`config.mk`:
```
export PLATFORM = asap7
export DESIGN_NAME = fu_result_buffer
export DESIGN_NICKNAME = d
export VERILOG_FILES = /design/src/rtl/fu_result_buffer.sv
export SDC_FILE = /design/constraint.sdc
export NUM_CORES = 1
export LEC_CHECK = 0
export BUFFER_PORTS_ARGS = -buffer_cell BUFx4_ASAP7_75t_R
export CORE_MARGIN = 1
export CORE_UTILIZATION = 55
export CORNER = WC
export CTS_BUF_LIST = BUFx8_ASAP7_75t_R
export CTS_CLUSTER_DIAMETER = 5
export DETAILED_ROUTE_END_ITERATION = 6
export PLACE_DENSITY = 0.87
export SETUP_SLACK_MARGIN = 20.0
export SYNTH_ARGS = -nofsm -noshare
export SYNTH_HDL_FRONTEND = slang
export SYNTH_SLANG_ARGS = --single-unit
```
`constraint.sdc`:
```
# times in ps, capacitances in fF
create_clock -name clk -period 449 [get_ports clk]
set_input_delay 44.9 -clock clk [delete_from_list [all_inputs] [get_ports clk]]
set_output_delay 44.9 -clock clk [all_outputs]
set_load 3 [all_outputs]
```
`src/rtl/fu_result_buffer.sv`:
```
// rtl/fu_result_buffer.sv - per-FU completion queue feeding one CDB arbiter slot, with starvation flag
// Optional RESULT_BUF_BYPASS_EN: empty-buffer results reach out_valid/out_data in the same cycle.
module fu_result_buffer #(
    parameter int  DATA_W       = 32,  // $bits(cdb_entry_t)
    parameter int  DEPTH        = 4,
    parameter int  STARVE_LIMIT = 16,
    localparam int CNT_W        = $clog2(DEPTH + 1)
) (
    input  logic              clk,
    input  logic              rst,
    input  logic              flush,
    input  logic              in_valid,
    output logic              in_ready,
    input  logic [DATA_W-1:0] in_data,
    output logic              out_valid,
    output logic [DATA_W-1:0] out_data,
    input  logic              cdb_grant,
    output logic [CNT_W-1:0]  count,
    output logic              starve
);
    localparam int PTR_W  = $clog2(DEPTH);
    localparam int WAIT_W = $clog2(STARVE_LIMIT + 1);

    logic [DATA_W-1:0] r_mem [DEPTH];
    logic [PTR_W-1:0]  r_wr_ptr;
    logic [PTR_W-1:0]  r_rd_ptr;
    logic [CNT_W-1:0]  r_count;
    logic [WAIT_W-1:0] r_wait_cnt;

    logic w_full;
    logic w_empty;
    logic w_push;
    logic w_pop;

    assign w_full   = (r_count == CNT_W'(DEPTH));
    assign w_empty  = (r_count == '0);
    assign in_ready = !w_full;
    assign w_pop    = !w_empty && cdb_grant;
    assign count    = r_count;
    assign starve   = (r_wait_cnt == WAIT_W'(STARVE_LIMIT));

`ifdef RESULT_BUF_BYPASS_EN
    // A result granted straight through while empty never enters storage.
    assign w_push    = in_valid && !w_full && !(w_empty && cdb_grant);
    assign out_valid = !w_empty || in_valid;
    assign out_data  = !w_empty ? r_mem[r_rd_ptr] : (in_valid ? in_data : '0);
`else
    assign w_push    = in_valid && !w_full;
    assign out_valid = !w_empty;
    assign out_data  = !w_empty ? r_mem[r_rd_ptr] : '0;
`endif

    always_ff @(posedge clk) begin
        if (!rst) begin
            r_wr_ptr   <= '0;
            r_rd_ptr   <= '0;
            r_count    <= '0;
            r_wait_cnt <= '0;
        end else if (flush) begin
            r_wr_ptr   <= '0;
            r_rd_ptr   <= '0;
            r_count    <= '0;
            r_wait_cnt <= '0;
        end else begin
            if (w_push) r_wr_ptr <= r_wr_ptr + 1'b1;
            if (w_pop)  r_rd_ptr <= r_rd_ptr + 1'b1;
            case ({w_push, w_pop})
                2'b10:   r_count <= r_count + 1'b1;
                2'b01:   r_count <= r_count - 1'b1;
                default: r_count <= r_count;
            endcase
            if (w_pop || w_empty)
                r_wait_cnt <= '0;
            else if (r_wait_cnt != WAIT_W'(STARVE_LIMIT))
                r_wait_cnt <= r_wait_cnt + 1'b1;
        end
    end

    // Payload storage needs no reset; occupancy is tracked by r_count.
    always_ff @(posedge clk) begin
        if (rst && !flush && w_push)
            r_mem[r_wr_ptr] <= in_data;
    end

    always_ff @(posedge clk) begin
        if (rst && !flush) begin
            assert (!(w_push && w_full)) else $error("push while full");
            assert (!(w_pop && w_empty)) else $error("pop while empty");
            assert (PTR_W'(r_wr_ptr - r_rd_ptr) == r_count[PTR_W-1:0])
                else $error("count does not match pointer distance");
        end
    end

endmodule

```
; Word level (Yosys, flattened, before mapping)
; Memories as Yosys holds them, arrays and structs flattened. A register that Yosys moved wholly into a read port is not among the register bits.
; Cells that the tools add are included.
[op_classes]
addsub = 5
n_reduce_logical = 12
n_eq_ne = 5
mux = 6
bitwise = 1
[op_table]
columns = operator, count
row1 = 32-bit 2-to-1 mux, 1
row2 = 3-bit case mux with 2 select lines, 1
row3 = 5-bit by 1-bit adder with 5-bit output (second input constant), 1
row4 = 5-bit equality test (second input constant), 1
row5 = 5-bit inequality test (second input constant), 1
row6 = 2-bit by 1-bit adder with 2-bit output (second input constant), 2
row7 = 1-bit logical AND, 4
row8 = 2-bit 2-to-1 mux, 2
row9 = 3-bit by 1-bit adder with 3-bit output (second input constant), 1
row10 = 3-bit equality test (second input constant), 1
row11 = 1-bit logical NOT, 3
row12 = 3-bit logical NOT, 1
row13 = 3-bit OR reduction, 1
row14 = 3-bit by 1-bit subtractor with 3-bit output (second input constant), 1
row15 = 2-bit by 1-bit equality test with 1-bit output (second input constant), 1
row16 = 2-bit equality test (second input constant), 1
row17 = 1-bit 2-to-1 mux, 2
row18 = 2-bit nonzero test, 1
row19 = 2-bit OR reduction, 1
row20 = 1-bit logical OR, 1
row21 = 1-bit NOT, 1
[word_totals]
memories = 1
word_cells = 34
ram_bits = 128
register_bits = 12
in_bits = 37
out_inout_bits = 38
[memory_table]
columns = memory, depth, word_bits, read_ports, rd_ports_with_merged_regs, wr, line
row1 = r_mem, 4, 32, 1, 1, 1, 24  ; logic [DATA_W-1:0] r_mem [DEPTH];

; Longest topological paths before layout
; Gate-level depths: netlist (run 1).
[depth]
depth_word = 6
mapped_depth = 7
ltp_nobuf = 5

; Worst setup path after synthesis (run 1)
; Ideal clock, no wire load.
[synth_path]
path_kind = register to register
from = register r_count[1], in the netlist count[1]
to = memory r_mem[3][10]
synth_period_minus_slack_ps = 352.3
path_stages_with_launch = 7
setup_slack_ps = 96.7
path_buffers = 2
t_required_ps = 420.9
setup_ps = 28.1
t_arrival_ps = 324.2
path_cell_list = DFFHQNx1 NAND2x2 OA211x2 BUFx6f NAND2x2 BUFx6f AO21x2
[synth_between]
elab_chain_cells = 6
[synth_lines]
columns = item, line
row1 = from (decl), 27  ; logic [CNT_W-1:0] r_count;
row2 = from (signal assigned), 68  ; 2'b10: r_count <= r_count + 1'b1;
row3 = from (signal assigned), 69  ; 2'b01: r_count <= r_count - 1'b1;
row4 = from (signal assigned), 70  ; default: r_count <= r_count;
row5 = 3-bit equality test, 35  ; assign w_full = (r_count == CNT_W'(DEPTH));
row6 = 1-bit logical NOT, 48  ; assign w_push = in_valid && !w_full;
row7 = 1-bit logical AND, 48
row8 = 1-bit logical AND, 81  ; if (rst && !flush && w_push)
row9 = 1-bit 2-to-1 mux, 81
row10 = 1-bit 2-to-1 mux (implied by the code), 82  ; r_mem[r_wr_ptr] <= in_data;
row11 = to (decl), 24
; No other way between the ends.

==> results.py, run 1 <==
metrics = {
    "yosys": {
        "ys_warn_count": 1,
        "synth-seq-cells": 142,
        "netlist_instances": 817,
        "synth_compound_gate_area_share_pct": 24.73,
        "synthXorXnorAreaFrac_pct": 0.9667,
        "synth_comb_area_leader": "compound AO/OA/AOI/OAI gates",
        "synth.distinct_cells": 24,
        "synth-seq-area-share_pct": 41.60,
        "syn-num-nets": 854,
        "synth_adder_area_share_pct": 0,
        "synth.cell_area_um2": 99.54,
        "synthSimpleGateAreaFrac_pct": 20.18,
        "synth_area_per_cell_um2": 0.1218,
    },
    "clock_network": {
        "root_buffer": "BUFx8",
        "path_clk_slew_ps": 23,
        "cts_tree": "done",
        "htree_levels": 4,
        "clock-sinks": 142,
        "clockBufferDepth": 2,
        "cts_buffers": 17,
        "clk_latency_ps": 89,
    },
    "timing": {
        "skew_ps": 5.672,
        "finalHoldViolCount": 0,
        "max_slew.worst_pin.slew_ps": 131.8,
        "layout_setup_ws_ps": -12.18,
        "slew_viol_final": 0,
        "setup_viol": 27,
        "fin_crit_ps": 461.2,
        "rsz0062_at_grt": "true",
        "timing.final.crit_share_pct": 102.7,
        "fmax_ghz": 2.168,
        "finalSetupTns_ps": -193.1,
        "slew_headroom_pct": 58.80,
        "whs_ps": 13.76,
    },
    "drt": {
        "dr.pass1.iters": 4,
        "avgViaCountPerCell": 7.192,
        "num_vias": 7156,
        "drc_errors": 0,
        "drt_iter0_markers": 223,
        "postRouteAntennaNets": 0,
        "wl_um": 1952,
        "routedWlPerCell_um": 1.962,
    },
    "floorplanning": {
        "die_x_um": 15.45,
        "die_h_um": 15.45,
        "rows": 49,
        "start_util_pct": 56.18,
        "io_pins": 75,
        "core_area_um2": 177.2,
        "die_area_um2": 238.8,
    },
    "placed_design": {
        "dp_hpwl_um": 1240,
        "io_buffers": 74,
        "place_congestion": 0.5559,
    },
    "power_and_ir_drop": {
        "leakage_nw": 1718,
        "power.density_nw_per_um2": 6326,
        "peakVddDrop_uv": 2291,
    },
    "layout": {
        "final_layout_size_suffix_gt1_share_pct": 40.80,
        "antenna_cells": 0,
        "area_growth_syn_to_layout_pct": 14.93,
        "nets": 921,
    },
    "critical_path": {
        "cp.arrival_ps": 416,
        "cp_cell_sequence": "BUFx12f, BUFx12f, OA211x2, OA21x2, BUFx6f",
        "cp-start-kind": "register",
        "cp_slowest_cell": "DFFHQNx3",
        "worst-path-buf-inv": 3,
        "crit_top_cell": "BUFx12f",
        "cp.required_ps": 404,
        "crit_path_max_incr_delay_ps": 123,
        "worstSetupPathType": "register to primary output",
        "critPathMaxFanout": 16,
        "path_delay_family": "flip-flops",
        "end_kind": "primary output",
    },
    "grt": {
        "grt_usage_pct": 9.998,
        "grtUsagem4_pct": 3.554,
        "grt_pass1_vias": 6789,
        "busiest_layer": "M2",
        "m2_usage_pct": 21.66,
        "m3_usage_pct": 20.18,
        "grt_pass1_wl_um": 3138,
        "grt_max_degree": 53,
        "grt-ovfl-total": 0,
    },
    "status": {
        "status": "complete, but fails checks",
        "violations": "negative setup slack",
    },
    "run": {
        "max_cap_viol_count": 0,
    },
    "hold_path": {
        "worstHoldPathType": "primary input to register",
    },
}
==> cell usage in the layout, fill, tap and decap left out, types with 3 or more instances in the layout <==
cell type  count
INVx1        141
BUFx4         42
OA21x2        35
AND3x1       133
XNOR2x2        5
OA211x2       67
BUFx12f        7
BUFx6f        37
NOR2x1         4
AO21x1        30
NAND2x1       68
INVx3          5
OR3x1          6
AO21x2        99
AND2x2         3
BUFx3          4
NAND2x2        5
INVx2          8
BUFx8         18
DFFHQNx1     141
BUFx2         19
==> synth_stat cells, drive strengths merged <==
cell type	n	area share, %
OA21	35	3.6
XOR2	1	0.16
DFFHQN	142	42
OR2	2	0.18
XNOR2	5	0.81
INV	142	6.2
OA211	67	7.9
OR4	2	0.21
OAI21	1	0.12
NAND2	73	6.7
AND3	134	12
AND2	3	0.26
BUF	66	6.3
NOR2	4	0.35
AOI22	1	0.15
OR3	6	0.53
AO21	129	13
AOI21	2	0.23
AND5	2	0.23
==> per-layer routing <==
layer  wire length [um]  part of all wire, %
M5                   62                  3.2
M4                  235                   12
M6                    0                    0
M3                  960                   49
M7                    0                    0
M2                  693                   36
==> final timing paths <==
check              startpoint             to  slack [ps]  cells after the start
setup / recovery     register   out_data[26]         -12                      5
hold / removal      cdb_grant  r_wait_cnt[2]          14                      3
setup reg to reg     count[1]   r_mem[2][14]          39                      6
hold reg to reg   r_mem[2][0]    r_mem[2][0]          97                      2
==> timing repair <==
action                                  in CTS  in global routing
gates resized for setup                     75                 23
setup buffers                                3                  2
endpoints found under the hold margin        1                  0
pin swaps                                    7                 12
hold buffers                                 1                  0
endpoints found under the setup margin      33                 33
cloned                                       1                  1
==> where the power goes <==
part	switching [mW]	internal, mW
Sequential	0.0202	0.350
Combinational	0.0524	0.0775
Clock	0.108	0.114
==> kinds of logic after synthesis <==
logic type             count (synthesis)
flip-flops                           142
AO/OA/AOI/OAI                        235
XOR/XNOR                               6
AND/OR/NAND/NOR                      226
buffers and inverters                208
==> final cells by class <==
cell class	count	area, um2
fillers	868	62.78
repair buffers	114	14.04
clock inverters	14	0.9185
flip-flops and latches	142	41.44
well taps	98	2.858
multi-input cells	467	45.74
clock buffers	18	3.149
inverters	142	6.255
==> worst min-delay path, cell delays in order <==
cell    delay, ps
BUFx4          33
INVx1          15
AND5x1         30
==> through the flow <==
step | total power [mW] | cell area, um2 | setup slack, ps | util [%] | cells
6_report | 0.7237 | 114.4 | -12.18 | 64.57 | 995
5_1_grt | 0.7432 | 114.4 | -21.38 | 64.57 | 995
4_1_cts | 0.7230 | 113.4 | -21.21 | 64.03 | 992
3_5_place_dp | 0.5058 | 106.8 | 47.44 | 60.29 | 955
3_3_place_gp | 0.5041 | 106.8 | 50.24 | 60.29 | 955
2_1_floorplan | 0.4815 | 99.54 | 96.73 | - | 817
==> registers in the layout (all words and copies together) (netlist names), named ones only <==
name,flops
count,3
r_wait_cnt,5
r_mem,128
r_rd_ptr,2
r_wr_ptr,2
No activity file was read; power rests on OpenSTA's default activity.
==> run 2, diff against run 1 <==
Settings changed: CORE_UTILIZATION 55 to 60, PLACE_DENSITY 0.87 to 0.92.
==> run 2 against run 1 <==
Effect of this change:
- the run still ends with negative setup slack unresolved
- sequential share of layout area about the same
- cell count decreased by 0.60%
- worst hold slack improved by 0.31 ps
- critical path type unchanged
- largest cell class unchanged
==> results.py, run 2 (same netlist as run 1, synthesis figures left out) <==
metrics = {
    "power_and_ir_drop": {
        "switchingPower_mw": 0.1830,
        "comb_power_share_pct": 17.9,
        "leakage_nw": 1717,
        "peakVddDrop_uv": 2318,
        "power.density_nw_per_um2": 6443,
        "p_int_mw": 0.5522,
        "pwr-share-clk_pct": 31.8,
        "swShare_pct": 24.83,
        "total_power_mw": 0.7369,
        "seqPwrFrac_pct": 50.3,
    },
    "floorplanning": {
        "die_h_um": 14.88,
        "rows": 47,
        "die_area_um2": 221.4,
        "core_area_um2": 163.1,
        "io_pins": 75,
        "die_x_um": 14.88,
        "start_util_pct": 61.03,
    },
    "timing": {
        "fmax_ghz": 2.113,
        "rsz0062_at_grt": "true",
        "layout_setup_ws_ps": -24.20,
        "max_slew.worst_pin.slew_ps": 168.5,
        "slew_headroom_pct": 47.33,
        "skew_ps": 5.874,
        "finalHoldViolCount": 0,
        "whs_ps": 14.07,
        "setup_viol": 32,
        "timing.final.crit_share_pct": 105.4,
        "finalSetupTns_ps": -476.1,
        "fin_crit_ps": 473.2,
        "slew_viol_final": 0,
    },
    "critical_path": {
        "critPathMaxFanout": 12,
        "cp.required_ps": 404,
        "worstSetupPathType": "register to primary output",
        "cp.arrival_ps": 428,
        "end_kind": "primary output",
        "cp-start-kind": "register",
        "regToRegSetupSlack_ps": 35,
    },
    "grt": {
        "grt_pass1_vias": 6820,
        "grt_max_degree": 50,
        "grt_usage_pct": 11.03,
        "grt_pass1_wl_um": 3196,
        "grt-ovfl-total": 0,
    },
    "layout": {
        "utilization_pct": 70.12,
        "layout_commonest_cell": "INVx1",
        "final_layout_size_suffix_gt1_share_pct": 40.34,
        "fillerInstances": 710,
        "area_growth_syn_to_layout_pct": 14.90,
        "regMostFlops": "r_mem",
        "largest_reg_flops": 128,
        "antenna_cells": 0,
        "nets": 919,
        "final_cell_mix": "INVx1, DFFHQNx1, AND3x1",
    },
    "drt": {
        "routedWlPerCell_um": 2.055,
        "m3WireLength_um": 1026,
        "num_vias": 7352,
        "dr.pass1.iters": 4,
        "drt_iter0_markers": 228,
        "postRouteAntennaNets": 0,
        "wl_m4_um": 260,
        "avgViaCountPerCell": 7.434,
        "dr.max_layer_used": "M5",
        "wl_m2_um": 682,
        "drc_errors": 0,
        "wl_um": 2032,
    },
    "clock_network": {
        "path_clk_slew_ps": 24,
        "clockBufferDepth": 2,
        "clk_latency_ps": 91,
        "htree_levels": 4,
        "root_buffer": "BUFx8",
        "clock-sinks": 142,
        "cts_tree": "done",
        "cts_buffers": 17,
    },
    "status": {
        "violations": "negative setup slack",
        "status": "complete, but fails checks",
    },
    "placed_design": {
        "place_congestion": 0.5332,
        "dp_hpwl_um": 1211,
        "io_buffers": 74,
    },
    "run": {
        "max_cap_viol_count": 0,
    },
    "hold_path": {
        "worstHoldPathType": "primary input to register",
    },
}
run 2: path summary, 6_finish.rpt:
| kind | from | endpoint | depth (start not counted) |
|---|---|---|---|
| worst max-delay path | register | out_data[30] | 5 |
| worst max register to register | count[1] | r_mem[3][17] | 6 |
| worst min register to register | r_wr_ptr[1] | r_wr_ptr[1] | 2 |
| worst min-delay path | cdb_grant | r_wait_cnt[2] | 3 |
run 2: critical path, cell delays in order (launching register included):
cell      delay [ps]
DFFHQNx3         120
BUFx12f           44
BUFx6f            36
OA211x2           51
OA21x2            40
BUFx4             44
run 2: final cells by class:
type                    instances  area [um2]  share of cell area, %
clock buffers                  20       3.499                  3.060
clock inverters                12      0.8456                 0.7394
inverters                     142       6.240                  5.456
multi-input cells             467       45.72                  39.98
flip-flops and latches        142       41.44                  36.23
well taps                      94       2.741                  2.397
repair buffers                112       13.88                  12.14
run 2: metal layers:
layer | GRT usage (%) | vias up
M7 | 0 | -
M1 | - | 2837
M2 | 24.33 | 3848
M4 | 3.173 | 74
M3 | 22.71 | 593
M6 | 0 | 0
M5 | 3.412 | 0
run 2: metrics by stage:
stage          cells  worst slack [ps]  cell area (um2)
6_report         989            -24.20            114.4
5_1_grt          989            -33.23            114.4
4_1_cts          987            -20.37            112.8
3_5_place_dp     946             33.46            106.2
3_3_place_gp     946             40.01            106.2
2_1_floorplan    817             96.73            99.54
run 2: what timing repair did:
| item | 4_1_cts | 5_1_grt |
|---|---|---|
| hold endpoints to repair | 1 | 0 |
| endpoints found under the setup margin | 33 | 78 |
| resized for setup | 50 | 35 |
| pin swaps | 2 | 5 |
| gates cloned | 3 | 2 |
| setup buffers | 5 | 0 |
| hold buffers | 1 | 0 |
run 2: power by group through the flow:
| stage | logic, mW | registers, mW | clock network [mW] |
|---|---|---|---|
| final | 0.132 | 0.371 | 0.235 |
| after global routing | 0.137 | 0.373 | 0.244 |
| after CTS | 0.129 | 0.371 | 0.234 |
| after detailed placement | 0.126 | 0.380 | 0 |
| after global placement | 0.124 | 0.380 | 0 |
| after floorplan | 0.103 | 0.378 | 0 |
==> run 3, diff against run 2 <==
Clock period 449 ps to 540 ps, I/O delays scaled along.
==> run 3 against run 2 <==
Effect of this change:
- sequential share of layout area rose by 1.6 points
- largest cell class unchanged
- the flow now finishes without violations
- count of clock-buffer cells in the layout increased by 1
- largest power group unchanged
- sequential power is 17% lower
- flip-flop and latch count is the same
==> results.py, run 3 (same netlist as run 1, synthesis figures left out) <==
metrics = {
    "drt": {
        "drc_errors": 0,
        "postRouteAntennaNets": 0,
        "routedWlPerCell_um": 1.914,
        "avgViaCountPerCell": 7.334,
        "dr.pass1.iters": 4,
        "num_vias": 7107,
        "wl_um": 1855,
        "drt_iter0_markers": 180,
    },
    "layout": {
        "final_cell_mix": "INVx1, DFFHQNx1, AND3x1",
        "nets": 899,
        "regMostFlops": "r_mem",
        "largest_reg_flops": 128,
        "layout_commonest_cell": "INVx1",
        "fin_area_um2": 109.6,
        "final_layout_size_suffix_gt1_share_pct": 38.74,
        "antenna_cells": 0,
        "area_growth_syn_to_layout_pct": 10.06,
    },
    "floorplanning": {
        "die_h_um": 14.88,
        "rows": 47,
        "die_x_um": 14.88,
        "die_area_um2": 221.4,
        "io_pins": 75,
        "start_util_pct": 61.03,
        "core_area_um2": 163.1,
    },
    "clock_network": {
        "root_buffer": "BUFx8",
        "clk_latency_ps": 89,
        "clock-sinks": 142,
        "htree_levels": 4,
        "path_clk_slew_ps": 22,
        "cts_tree": "done",
        "postCtsHoldBufs": 0,
        "cts_buffers": 17,
        "clockBufferDepth": 2,
        "cts_setup_buffers": 0,
    },
    "power_and_ir_drop": {
        "power.density_nw_per_um2": 5526,
        "leakage_nw": 1538,
        "peakVddDrop_uv": 2282,
    },
    "grt": {
        "grt_pass1_wl_um": 3022,
        "grt_pass1_vias": 6525,
        "grt-ovfl-total": 0,
        "grt_usage_pct": 10.35,
        "grt_max_degree": 53,
    },
    "timing": {
        "skew_ps": 5.083,
        "layout_setup_ws_ps": 36.89,
        "setup_viol": 0,
        "fin_crit_ps": 503.1,
        "finalSetupTns_ps": 0,
        "fmax_ghz": 1.988,
        "whs_ps": 7.401,
        "slew_headroom_pct": 34.96,
        "timing.final.crit_share_pct": 93.17,
        "finalHoldViolCount": 0,
        "max_slew.worst_pin.slew_ps": 208.1,
        "slew_viol_final": 0,
        "rsz0062_at_grt": "false",
    },
    "placed_design": {
        "placed_cell_area_um2": 105.1,
        "dpl_worst_slack_ps": 99.25,
        "dp_hpwl_um": 1120,
        "place_congestion": 0.5209,
        "io_buffers": 74,
    },
    "critical_path": {
        "cp.required_ps": 486,
        "end_kind": "primary output",
        "cp.arrival_ps": 449,
        "critPathMaxFanout": 52,
        "worstSetupPathType": "register to primary output",
        "cp-start-kind": "register",
    },
    "status": {
        "status": "finished clean",
    },
    "run": {
        "max_cap_viol_count": 0,
    },
    "hold_path": {
        "worstHoldPathType": "primary input to register",
    },
}
run 3: cell types whose count changed in the layout (fill, tap and decap cells not counted), sizes merged:
cell | before | now
INV | 154 | 153
BUF | 132 | 113
run 3: critical path, stage by stage (launching register included):
cell      delay [ps]
DFFHQNx3         116
BUFx6f            60
OA211x2           76
OA21x2            38
BUFx4             43
run 3: where the power goes:
part / total [mW] / switching, mW / internal, mW / leakage (nW)
Combinational: 0.104 / 0.0417 / 0.0612 / 1070
Sequential: 0.308 / 0.0170 / 0.291 / 387
Clock: 0.193 / 0.0866 / 0.106 / 76.4
run 3: cell type report:
type,count,area (um2)
inverter,142,6.255
multi-input combinational,467,45.66
timing repair buffer,92,9.156
tap,94,2.741
clock buffer,21,3.674
clock inverter,11,0.6124
fill,787,53.54
sequential,142,41.45
run 3: stage by stage:
stage	utilization (%)	cells	power, mW
floorplan	-	817	0.4006
detailed placement	64.45	937	0.4192
global route	67.17	969	0.6213
global placement	64.45	937	0.4177
CTS	67.09	969	0.6053
finish	67.17	969	0.6054
run 3: timing repair:
item	4_1_cts	5_1_grt
setup endpoints to repair	32	32
resized for setup	2	6
gates cloned	0	0
run 3: path summary, 6_finish.rpt:
check              startpoint           end  slack (ps)  cells after the start
hold reg to reg   r_wr_ptr[1]   r_wr_ptr[1]          97                      2
setup reg to reg     count[0]  r_mem[2][18]          98                      5
hold / removal          flush   r_wr_ptr[1]           7                      3
setup / recovery     register  out_data[13]          37                      4
run 3: per-layer routing:
layer / global-route usage (%) / up-vias / wire length (um)
M4: 3.067 / 64 / 256
M6: 0 / 0 / 0
M2: 24.22 / 3718 / 644
M5: 3.174 / 0 / 57
M1: - / 2797 / -
M7: 0 / - / 0
M3: 20.10 / 528 / 896
